[src/rtl/demux16_pkg.sv]
// Shared types and defaults for the demux16 router.
// DEMUX16_CARRY_EN widens each FIFO entry with a carry bit.
package demux16_pkg;

    localparam int unsigned WIDTH_DEF = 16;
    localparam int unsigned DEPTH_DEF = 2;

`ifdef DEMUX16_CARRY_EN
    localparam int unsigned CARRY_W = 1;
`else
    localparam int unsigned CARRY_W = 0;
`endif

    typedef enum logic {
        CH0 = 1'b0,
        CH1 = 1'b1
    } chan_e;

    typedef struct packed {
`ifdef DEMUX16_CARRY_EN
        logic                 carry;
`endif
        logic [WIDTH_DEF-1:0] data;
    } entry_t;

endpackage

[src/rtl/demux16_fifo.sv]
// Synchronous FIFO with power-of-two depth, cleared memory on reset and
// unregistered head output.
module demux16_fifo #(
    parameter int unsigned WIDTH = 16,
    parameter int unsigned DEPTH = 2
) (
    input  logic                     clk,
    input  logic                     rst,
    input  logic                     push,
    input  logic [WIDTH-1:0]         wdata,
    input  logic                     pop,
    output logic [WIDTH-1:0]         rdata,
    output logic                     full,
    output logic                     empty,
    output logic [$clog2(DEPTH):0]   count
);

    localparam int unsigned PW = $clog2(DEPTH);
    localparam int unsigned CW = PW + 1;

    logic [WIDTH-1:0] mem_q [DEPTH];
    logic [PW-1:0]    wr_ptr_q;
    logic [PW-1:0]    rd_ptr_q;
    logic [CW-1:0]    count_q;
    logic             push_ok;
    logic             pop_ok;

    assign full    = (count_q == CW'(DEPTH));
    assign empty   = (count_q == '0);
    assign count   = count_q;
    assign rdata   = mem_q[rd_ptr_q];

    // A full FIFO refuses pushes even when popping in the same cycle.
    assign push_ok = push & ~full;
    assign pop_ok  = pop & ~empty;

    always_ff @(posedge clk) begin
        if (rst) begin
            wr_ptr_q <= '0;
            rd_ptr_q <= '0;
            count_q  <= '0;
            for (int i = 0; i < int'(DEPTH); i++) begin
                mem_q[i] <= '0;
            end
        end else begin
            if (push_ok) begin
                mem_q[wr_ptr_q] <= wdata;
                wr_ptr_q        <= wr_ptr_q + PW'(1);
            end
            if (pop_ok) begin
                rd_ptr_q <= rd_ptr_q + PW'(1);
            end
            case ({push_ok, pop_ok})
                2'b10:   count_q <= count_q + CW'(1);
                2'b01:   count_q <= count_q - CW'(1);
                default: count_q <= count_q;
            endcase
        end
    end

endmodule

[src/rtl/demux16_router.sv]
// Registered 1-to-2 demultiplexer with per-channel FIFOs and valid/ready ports.
// DEMUX16_CARRY_EN adds a carry bit that travels with each data word.
module demux16_router
    import demux16_pkg::*;
#(
    parameter int unsigned WIDTH = WIDTH_DEF,
    parameter int unsigned DEPTH = DEPTH_DEF
) (
    input  logic             clk,
    input  logic             rst,
    input  logic             in_valid,
    output logic             in_ready,
    input  logic [WIDTH-1:0] in_data,
    input  logic             in_mod,
`ifdef DEMUX16_CARRY_EN
    input  logic             in_carry,
    output logic             out0_carry,
    output logic             out1_carry,
`endif
    output logic             out0_valid,
    input  logic             out0_ready,
    output logic [WIDTH-1:0] out0_data,
    output logic             out1_valid,
    input  logic             out1_ready,
    output logic [WIDTH-1:0] out1_data
);

    localparam int unsigned EW = WIDTH + CARRY_W;
    localparam int unsigned CW = $clog2(DEPTH) + 1;

    chan_e         sel;
    logic          acc;
    logic          push0, push1;
    logic          empty0, empty1;
    logic          full0, full1;
    logic          unused_full;
    logic [CW-1:0] count0, count1;
    logic [EW-1:0] wdata;
    logic [EW-1:0] rdata0, rdata1;

    assign sel      = chan_e'(in_mod);
    assign in_ready = (sel == CH0) ? (count0 < CW'(DEPTH)) : (count1 < CW'(DEPTH));
    assign acc      = in_valid & in_ready;
    assign push0    = acc & (sel == CH0);
    assign push1    = acc & (sel == CH1);

`ifdef DEMUX16_CARRY_EN
    assign wdata      = {in_carry, in_data};
    assign out0_carry = rdata0[WIDTH];
    assign out1_carry = rdata1[WIDTH];
`else
    assign wdata      = in_data;
`endif

    assign out0_valid  = ~empty0;
    assign out1_valid  = ~empty1;
    assign out0_data   = rdata0[WIDTH-1:0];
    assign out1_data   = rdata1[WIDTH-1:0];
    assign unused_full = full0 ^ full1;

    demux16_fifo #(
        .WIDTH (EW),
        .DEPTH (DEPTH)
    ) u_fifo0 (
        .clk   (clk),
        .rst   (rst),
        .push  (push0),
        .wdata (wdata),
        .pop   (out0_ready),
        .rdata (rdata0),
        .full  (full0),
        .empty (empty0),
        .count (count0)
    );

    demux16_fifo #(
        .WIDTH (EW),
        .DEPTH (DEPTH)
    ) u_fifo1 (
        .clk   (clk),
        .rst   (rst),
        .push  (push1),
        .wdata (wdata),
        .pop   (out1_ready),
        .rdata (rdata1),
        .full  (full1),
        .empty (empty1),
        .count (count1)
    );

endmodule

[config.mk]
export PLATFORM = ihp-sg13g2
export DESIGN_NAME = demux16_router
export DESIGN_NICKNAME = d
export VERILOG_FILES = /design/src/rtl/demux16_pkg.sv /design/src/rtl/demux16_fifo.sv /design/src/rtl/demux16_router.sv
export SDC_FILE = /design/constraint.sdc
export NUM_CORES = 1
export LEC_CHECK = 0
export ABC_AREA = 0
export BUFFER_PORTS_ARGS = -buffer_cell sg13g2_buf_2
export CORE_MARGIN = 20
export CORE_UTILIZATION = 45
export DETAILED_ROUTE_END_ITERATION = 6
export GPL_TIMING_DRIVEN = 0
export PLACE_DENSITY = 0.66
export SYNTH_ARGS = -nofsm -noshare
export SYNTH_HDL_FRONTEND = slang
export SYNTH_SLANG_ARGS = --single-unit
export TNS_END_PERCENT = 30
[constraint.sdc]
create_clock -name clk -period 2.25 [get_ports clk]
set_input_delay 0.5625 -clock clk [delete_from_list [all_inputs] [get_ports clk]]
set_output_delay 0.5625 -clock clk [all_outputs]
set_load 0.01 [all_outputs]
==> results of run 1 <==
[through the flow]
| step | std cells | util (%) |
|---|---|---|
| after floorplan | 388 | - |
| after global placement | 443 | 54.3 |
| after detailed placement | 460 | 55.2 |
| after CTS | 483 | 58.2 |
| after global routing | 483 | 58.2 |
| final | 483 | 58.2 |
[worst max path at each step]
stage	slack, ns	endpoint	from	cells after the start
floorplan	0.95	u_fifo1.mem_q[1][14]$_SDFFCE_PN0P_	in_valid	4
global placement	0.67	u_fifo1.mem_q[1][2]$_SDFFCE_PN0P_	in_mod	5
detailed placement	0.36	u_fifo1.mem_q[1][2]$_SDFFCE_PN0P_	in_mod	6
CTS	0.13	out0_data[9]	flop	5
global route	0.06	out0_data[15]	flop	5
finish	0.21	out0_data[15]	flop	5
[worst max-delay path: cells and delay by family (launching register included)]
family / cells / cell delay (ns)
flops: 1 / 0.17
buf+inv: 4 / 0.75
mux: 1 / 0.23
[layout by cell type, fill, tap and decap left out, types with 3 or more instances in the layout]
cell,count
sg13g2_buf_1,26
sg13g2_inv_1,8
sg13g2_nor2b_1,84
sg13g2_buf_8,18
sg13g2_tiehi,74
sg13g2_dfrbpq_1,74
sg13g2_buf_4,6
sg13g2_a22oi_1,3
sg13g2_xor2_1,4
sg13g2_mux2_1,90
sg13g2_mux2_2,6
sg13g2_a21oi_1,6
sg13g2_nand2b_1,4
sg13g2_o21ai_1,4
sg13g2_nor2_1,5
sg13g2_buf_2,60
[layout make-up]
| type | instances | share of cell area, % |
|---|---|---|
| clock buffer | 17 | 4.70 |
| buffer | 21 | 2.76 |
| inverter | 2 | 0.130 |
| multi-input combinational | 217 | 34.7 |
| tie | 74 | 6.44 |
| timing repair buffer | 72 | 7.46 |
| sequential | 74 | 43.5 |
| clock inverter | 6 | 0.391 |
[routing by layer]
layer   track usage (%)  vias up  share of wire [%]
Metal5                0        -                  0
Metal3             10.9       24                 44
Metal2             17.3     1126                 54
Metal1                -     1385                  -
Metal4                0        0                1.8
[logic make-up (layout without fill, tap and decap cells)]
| family | after synthesis | in the layout |
|---|---|---|
| AOI/OAI and AO/OA | 13 | 13 |
| xor gates and xnor gates | 4 | 4 |
| buffers and inverters | 23 | 118 |
| DFF | 74 | 74 |
| muxes | 96 | 96 |
| other | 1 | 74 |
| and+or+nand+nor | 104 | 104 |
[flip-flops by register name, indices dropped and copies added (netlist names), named ones only]
register	count
u_fifo0.mem_q	32
u_fifo1.mem_q	32
u_fifo0.count	2
u_fifo1.count	2
u_fifo0.rd_ptr_q	1
u_fifo0.wr_ptr_q	1
u_fifo1.rd_ptr_q	1
u_fifo1.wr_ptr_q	1
[power by group]
part / total (mW) / internal, mW / switching [mW]
combinational: 0.236 / 0.126 / 0.111
sequential: 1.85 / 1.84 / 0.0143
clock: 0.897 / 0.543 / 0.354
total: 2.99 / 2.51 / 0.479
==> out/qor.yml, run 1 <==
sta:
  postLayoutSetupSlackWorst_ns: 0.207
  fin_skew_ns: 0.00264
  finalSetupTns_ns: 0
  drv_fanout: 1
  finalCritPeriodShare_pct: 90.8
  total_count_of_max_transition_violations_in_the_final_report: 0
  worst_slew_margin_rel_pct: 87.3
  setup_viol_count_final: 0
  grt_setup_unrepaired: "false"
  final.hold.worst_slack_ns: 0.304
  hold_viol_final: 0
  fin_crit_ns: 2.04
  worst-slew-pin-transition_ns: 0.317
  clock.fmax_mhz: 490
synth:
  yosys.cell_count.top_type: "sg13g2_mux2_1"
  synth_sequential_area_ratio_pct: 53.6
  synthSimpleGateAreaFrac_pct: 14.2
  ys_top_cells_by_count: "90 x sg13g2_mux2_1, 84 x sg13g2_nor2b_1, 74 x sg13g2_dfrbpq_1, 9 x sg13g2_buf_1"
  synthDistinctLibCells: 23
  synth.area.mux_share_pct: 25.9
  yosysWarningCount: 1
  syn_avg_cell_area_sq_um: 21.5
  synth_ff_type: "sg13g2_dfrbpq_1"
  synth_comb_area_leader: "multiplexers"
  synth-xor-area-share_pct: 0.858
  synth-compound-area-share_pct: 1.82
  yosysTopAreaCellShare_pct: 53.6
  post_synthesis_cell_area_sq_um: 6770
  yosys_register_bits: 74
  cell_types_occupying_the_most_area_after_synthesis: "sg13g2_dfrbpq_1 54%, sg13g2_mux2_1 24%, sg13g2_nor2b_1 11%, sg13g2_mux2_2 1.8%, sg13g2_buf_4 1.1%"
  synthesis.instances: 315
  post-synth-top-area-cell: "sg13g2_dfrbpq_1"
setup_path:
  worst_r2r_startpoint: "u_fifo1.count[1]$_SDFFE_PP0P_"
  timing.critical_path.fanout_max: 8
  setup.worst_path.end_class: "output pin"
  critPathLaunchType: "flop"
  worstReg2RegEnd: "u_fifo1.mem_q[1][14]$_SDFFCE_PN0P_"
  worstPathCellList: "buf_1 > buf_2 > buf_1 > mux2_1 > buf_2"
  criticalPathCategory: "reg -> out"
  required_ns: 1.69
  timing.critical_path.arrival_ns: 1.48
  ff2ff_path_depth: 5
  critPathSlowestCell: "sg13g2_buf_1"
  timing.critical_path.slowest_cell_delay_ns: 0.26
  worst_case_register_to_register_setup_slack_ns: 0.78
routing:
  final_antenna_net_count: 0
  drt_iter0_markers: 124
  route.layer.metal2.wl_um: 6860
  drt-total-wl_um: 12700
  metal4RoutedLength_um: 231
  post_drt_wl_per_cell_um: 26.3
  route.vias.total: 2535
  metal3RoutedLength_um: 5610
  first_pass_iters: 4
  drc: 0
  drt-vias-per-instance: 5.25
clock_network:
  tritoncts_buffers: 17
  cts_hold_buffers: 0
  cts_tree: "built"
  max-clock-path-buffers: 2
  clkSinkCount: 74
  htreeDepth: 4
  worst_setup_hold_path_clk_slew_ns: 0.03
  post-cts-setup-buffer-count: 0
  clock-root-buffer: "sg13g2_buf_4"
  cts.repair.resized: 0
  worst_skew_pair.late_latency_ns: 0.33
worst_hold_path:
  min_path_cells: 2
  hold_path_class: "reg -> reg"
  min_to: "u_fifo1.wr_ptr_q$_SDFFE_PP0P_"
  timing.hold.worst.start: "u_fifo1.wr_ptr_q$_SDFFE_PP0P_"
finish:
  ff_latch_area_sq_um: 3630
  design.final.nets: 501
  layout_cell_area_excl_fill_sq_um: 8340
  area_growth_syn_to_layout_pct: 23.3
  multi_input_comb_area_sq_um: 2890
  drive_gt1_share_pct: 19.5
  num_antenna_cells: 0
  nFillCells: 781
global_routing:
  grt_pass1_vias: 2838
  grt_max_degree: 17
  grt_first_pass_wirelength_um: 19700
  antenna_violations_before_repair: 0
  groute.usage.overall_pct: 6.86
  grt_overflow_total: 0
place:
  dpl-instance-area_sq_um: 7920
  port-buffer-count: 55
  place.detailed.hpwl_um: 9770
  place.gp.congestion: 0.488
  preCtsSetupSlack_ns: 0.363
floorplan:
  fp.dieW_um: 163
  die_area_sq_um: 26400
  core.rowCount: 31
  ios: 57
  core-area_sq_um: 14300
  floorplan.tapcells: 0
  die_height_um: 163
  initial_utilization_pct: 47.2
outcome:
  outcome: "finished with violations"
  violations: "fanout limit"
run:
  max_cap_violation_count: 0
power:
  leakage_nw: 418
  power_density_of_the_placed_cells_nw_per_um2: 358
  post-layout-total-power_mw: 2.99
  ir_drop_mv: 5.46
(Power assumes the default switching activity.)
==> inputs of run 2 (changes only) <==
Settings changed: CORE_UTILIZATION 45 to 35, CTS_CLUSTER_DIAMETER set to 120, PLACE_DENSITY 0.66 to unset.
==> run 2 against run 1 <==
Net effect: the run still ends with fanout limit unresolved; combinational power barely moved; clock power rose by 68%; worst hold slack got worse by 0.0018 ns; first-iteration DRC count fell by 6.5%; die area rose by 21%; power rose by 21%; setup slack improved by 0.024 ns.
==> out/qor.yml, run 2 (synthesis results as in run 1) <==
outcome:
  outcome: "finished with violations"
  violations: "fanout limit"
finish:
  nFillCells: 1096
  num_antenna_cells: 0
  layout_cell_area_excl_fill_sq_um: 8700
  area_growth_syn_to_layout_pct: 28.6
  largestRegisters: "u_fifo0.mem_q (32), u_fifo1.mem_q (32)"
  design.final.nets: 501
  mostFrequentLayoutCells: "90 x sg13g2_mux2_1, 84 x sg13g2_nor2b_1, 74 x sg13g2_dfrbpq_1, 74 x sg13g2_tiehi, 60 x sg13g2_buf_2"
  mostFrequentLayoutCell: "sg13g2_mux2_1"
  final_core_util_pct: 46.1
  drive_gt1_share_pct: 19.5
power:
  power_density_of_the_placed_cells_nw_per_um2: 414
  leakage_nw: 694
  p_switching_uw: 564
  switching_share_pct: 15.7
  clkPwrFrac_pct: 41.9
  ir_drop_mv: 4.18
  p_seq_share_pct: 51.5
  cell_internal_pwr_mw: 3.04
  combinationalPowerShare_pct: 6.6
sta:
  finalCritPeriodShare_pct: 89.7
  grt_setup_unrepaired: "false"
  worst_slew_margin_rel_pct: 85.1
  fin_crit_ns: 2.02
  total_count_of_max_transition_violations_in_the_final_report: 0
  hold_viol_final: 0
  worst-slew-pin-transition_ns: 0.373
  finalSetupTns_ns: 0
  setup_viol_count_final: 0
  clock.fmax_mhz: 495
  fin_skew_ns: 0.0110
  drv_fanout: 1
global_routing:
  grt_pass1_vias: 2783
  grt_first_pass_wirelength_um: 19500
  antenna_violations_before_repair: 0
  grt_max_degree: 17
  groute.usage.overall_pct: 5.68
  grt_overflow_total: 0
setup_path:
  setup.worst_path.end_class: "output pin"
  criticalPathCategory: "reg -> out"
  timing.critical_path.fanout_max: 8
  ff2ff_path_depth: 5
  worstReg2RegEnd: "u_fifo1.mem_q[1][7]$_SDFFCE_PN0P_"
  timing.critical_path.arrival_ns: 1.46
  worst_case_register_to_register_setup_slack_ns: 0.71
  worst_r2r_startpoint: "u_fifo1.count[1]$_SDFFE_PP0P_"
  required_ns: 1.69
  critPathLaunchType: "flop"
clock_network:
  clock-root-buffer: "sg13g2_buf_8"
  post-cts-setup-buffer-count: 0
  htreeDepth: 4
  worst_skew_pair.late_latency_ns: 0.29
  cts_tree: "built"
  cts_hold_buffers: 0
  worst_setup_hold_path_clk_slew_ns: 0.03
  max-clock-path-buffers: 2
  tritoncts_buffers: 17
  cts.repair.resized: 0
  clkSinkCount: 74
floorplan:
  core.rowCount: 36
  fp.dieW_um: 179
  core-area_sq_um: 18900
  die_area_sq_um: 32100
  ios: 57
  die_height_um: 179
  floorplan.tapcells: 0
  initial_utilization_pct: 35.8
routing:
  route.vias.total: 2454
  first_pass_iters: 4
  final_antenna_net_count: 0
  drt_iter0_markers: 116
  drc: 0
  drt-total-wl_um: 12800
  post_drt_wl_per_cell_um: 26.6
  drt-vias-per-instance: 5.08
worst_hold_path:
  min_to: "u_fifo1.wr_ptr_q$_SDFFE_PP0P_"
  timing.hold.worst.start: "u_fifo1.wr_ptr_q$_SDFFE_PP0P_"
  min_path_cells: 2
  hold_path_class: "reg -> reg"
run:
  max_cap_violation_count: 0
place:
  dpl-instance-area_sq_um: 7920
  place.detailed.hpwl_um: 10000
  port-buffer-count: 55
  place.gp.congestion: 0.507
-- run 2: cell count changes in the layout (fill, tap and decap cells not counted) --
cell,before,now
sg13g2_buf_16,0,16
sg13g2_buf_8,18,3
sg13g2_buf_4,6,5
-- run 2: metrics by stage --
stage	hold WS (ns)	std cells	worst slack, ns	power [mW]
finish	0.302	483	0.231	3.60
global route	0.325	483	0.104	3.70
CTS	0.300	483	0.204	3.63
detailed placement	0.293	460	0.322	2.11
global placement	0.287	443	0.641	2.10
floorplan	0.278	388	0.951	2.03
-- run 2: power by group through the flow --
stage / clock network, mW / registers, mW / logic, mW
floorplan: 0 / 1.87 / 0.160
global placement: 0 / 1.87 / 0.229
detailed placement: 0 / 1.87 / 0.239
CTS: 1.53 / 1.85 / 0.240
global route: 1.58 / 1.86 / 0.260
finish: 1.51 / 1.85 / 0.237
-- run 2: worst max-delay path: stages, from the launching register on --
cell and delay [ns]:
sg13g2_dfrbpq_1 0.17, sg13g2_buf_1 0.22, sg13g2_buf_2 0.18, sg13g2_buf_1 0.27, sg13g2_mux2_1 0.23, sg13g2_buf_2 0.09
-- run 2: worst max path at each step --
| stage | start | end | slack, ns | cells after the start |
|---|---|---|---|---|
| after floorplan | in_valid | u_fifo1.mem_q[1][14]$_SDFFCE_PN0P_ | 0.95 | 4 |
| after global placement | in_mod | u_fifo1.mem_q[1][4]$_SDFFCE_PN0P_ | 0.64 | 5 |
| after detailed placement | in_mod | u_fifo1.mem_q[1][1]$_SDFFCE_PN0P_ | 0.32 | 6 |
| after CTS | flop | out0_data[8] | 0.20 | 5 |
| after global routing | flop | out0_data[8] | 0.10 | 5 |
| final | flop | out1_data[10] | 0.23 | 5 |
-- run 2: cell type report --
cell class              instances  area (sq um)  area share [%]
flip-flops and latches         74          3630            41.7
multi-input cells             217          2890            33.2
clock buffers                  17           749            8.61
repair buffers                 72           622            7.15
tie cells                      74           537            6.17
plain buffers                  21           230            2.65
clock inverters                 6          32.7           0.375
inverters                       2          10.9           0.125
-- run 2: routing by layer --
| metal | share of wire (%) | routed length [um] | up-vias | track usage [%] |
|---|---|---|---|---|
| Metal1 | - | - | 1379 | - |
| Metal2 | 56 | 7140 | 1067 | 13.9 |
| Metal3 | 44 | 5650 | 8 | 9.36 |
| Metal4 | 0.44 | 56 | 0 | 0 |
| Metal5 | 0 | 0 | - | 0 |
==> inputs of run 3 (changes only) <==
Settings changed: SETUP_SLACK_MARGIN set to 0.4, SKIP_CTS_REPAIR_TIMING set to 1.
==> run 3 against run 2 <==
Net effect: the run still ends with fanout limit unresolved; worst hold slack lost 0.0040 ns; wire length is essentially flat; setup slack gained 0.27 ns; via count grew 0.24%; non-clock buffer count is the same; global-route usage is the same; sequential share of layout area shrank 0.087 points; die area is the same; largest cell class unchanged; highest routed layer unchanged.
==> out/qor.yml, run 3 (synthesis results as in run 1) <==
routing:
  drc: 0
  drt-vias-per-instance: 5.09
  first_pass_iters: 4
  metal3RoutedLength_um: 5670
  drt_iter0_markers: 98
  metal4RoutedLength_um: 61
  route.vias.total: 2460
  post_drt_wl_per_cell_um: 26.6
  drt-total-wl_um: 12800
  final_antenna_net_count: 0
  route.layer.metal2.wl_um: 7120
power:
  post-layout-total-power_mw: 3.60
  leakage_nw: 693
  power_density_of_the_placed_cells_nw_per_um2: 413
  ir_drop_mv: 4.00
clock_network:
  worst_setup_hold_path_clk_slew_ns: 0.03
  clkSinkCount: 74
  tritoncts_buffers: 17
  worst_skew_pair.late_latency_ns: 0.29
  htreeDepth: 4
  cts_tree: "built"
  max-clock-path-buffers: 2
  clock-root-buffer: "sg13g2_buf_8"
setup_path:
  timing.critical_path.fanout_max: 8
  critPathTopFamily: "buffers and inverters"
  timing.critical_path.slowest_cell_delay_ns: 0.19
  critPathLaunchType: "flop"
  timing.critical_path.arrival_ns: 1.19
  criticalPathCategory: "reg -> out"
  worstPathCellList: "buf_2 > buf_2 > buf_4 > mux2_1 > buf_2"
  setup.worst_path.end_class: "output pin"
  worst_path_most_repeated_cell: "sg13g2_buf_2"
  cp.buffers_inverters: 4
  required_ns: 1.69
  critPathSlowestCell: "sg13g2_mux2_1"
sta:
  fin_crit_ns: 1.75
  drv_fanout: 1
  grt_setup_unrepaired: "true"
  worst-slew-pin-transition_ns: 0.372
  clock.fmax_mhz: 570
  total_count_of_max_transition_violations_in_the_final_report: 0
  finalSetupTns_ns: 0
  finalCritPeriodShare_pct: 78.0
  worst_slew_margin_rel_pct: 85.2
  fin_skew_ns: 0.0112
  setup_viol_count_final: 0
  hold_viol_final: 0
finish:
  final_core_util_pct: 46.2
  num_antenna_cells: 0
  area_growth_syn_to_layout_pct: 28.9
  largestRegisters: "u_fifo0.mem_q (32), u_fifo1.mem_q (32)"
  design.final.nets: 501
  post_layout_nonfiller_instances: 483
  multi_input_comb_area_sq_um: 2890
  mostFrequentLayoutCells: "90 x sg13g2_mux2_1, 84 x sg13g2_nor2b_1, 74 x sg13g2_dfrbpq_1, 74 x sg13g2_tiehi, 62 x sg13g2_buf_2"
  nFillCells: 1095
  ff_latch_area_sq_um: 3630
  drive_gt1_share_pct: 20.3
  mostFrequentLayoutCell: "sg13g2_mux2_1"
floorplan:
  fp.dieW_um: 179
  floorplan.tapcells: 0
  core.rowCount: 36
  ios: 57
  die_area_sq_um: 32100
  die_height_um: 179
  core-area_sq_um: 18900
  initial_utilization_pct: 35.8
global_routing:
  groute.usage.overall_pct: 5.68
  grt_first_pass_wirelength_um: 19500
  grt_overflow_total: 0
  antenna_violations_before_repair: 0
  grt_max_degree: 17
  grt_pass1_vias: 2783
place:
  port-buffer-count: 55
  place.gp.congestion: 0.507
  place.detailed.hpwl_um: 10000
  post-place-cells: 460
run:
  max_cap_violation_count: 0
worst_hold_path:
  hold_path_class: "reg -> reg"
outcome:
  violations: "fanout limit"
  outcome: "finished with violations"
==> run 3: routing by layer <==
layer	vias to the layer above	part of all wire, %	GRT usage (%)
Metal5	-	0	0
Metal4	0	0.47	0
Metal3	10	44	9.36
Metal2	1072	55	13.9
Metal1	1378	-	-
==> run 3: worst paths after layout <==
kind         cells past startpoint  slack (ns)                           endpoint                          start
max                              5        0.50                      out1_data[10]                           flop
min                              2        0.30      u_fifo1.wr_ptr_q$_SDFFE_PP0P_  u_fifo1.wr_ptr_q$_SDFFE_PP0P_
max reg2reg                      5        0.72  u_fifo1.mem_q[1][7]$_SDFFCE_PN0P_  u_fifo1.count[1]$_SDFFE_PP0P_
min reg2reg                      2        0.30      u_fifo1.wr_ptr_q$_SDFFE_PP0P_  u_fifo1.wr_ptr_q$_SDFFE_PP0P_
==> run 3: tightest hold or removal path, cell delays in order (launching register included) <==
cell             delay, ns
sg13g2_dfrbpq_1       0.17
sg13g2_nand2_1        0.04
sg13g2_a21oi_1        0.05
==> run 3: metrics by stage <==
stage	area (sq um)	hold slack [ns]	setup WS, ns
final	8720	0.298	0.496
after global routing	8720	0.325	0.398
after CTS	8700	0.300	0.204
after detailed placement	7920	0.293	0.322
after global placement	7790	0.287	0.641
after floorplan	7300	0.278	0.951
==> run 3: layout make-up <==
type / count / share of cell area (%)
tie cells: 74 / 6.16
plain buffers: 21 / 2.68
repair buffers: 72 / 7.30
multi-input cells: 217 / 33.2
clock buffers: 17 / 8.60
inverters: 2 / 0.125
flip-flops and latches: 74 / 41.6
clock inverters: 6 / 0.375
==> run 3: power by group <==
group	internal (mW)	switching, mW
logic	0.127	0.111
clock network	1.07	0.439
registers	1.84	0.0140
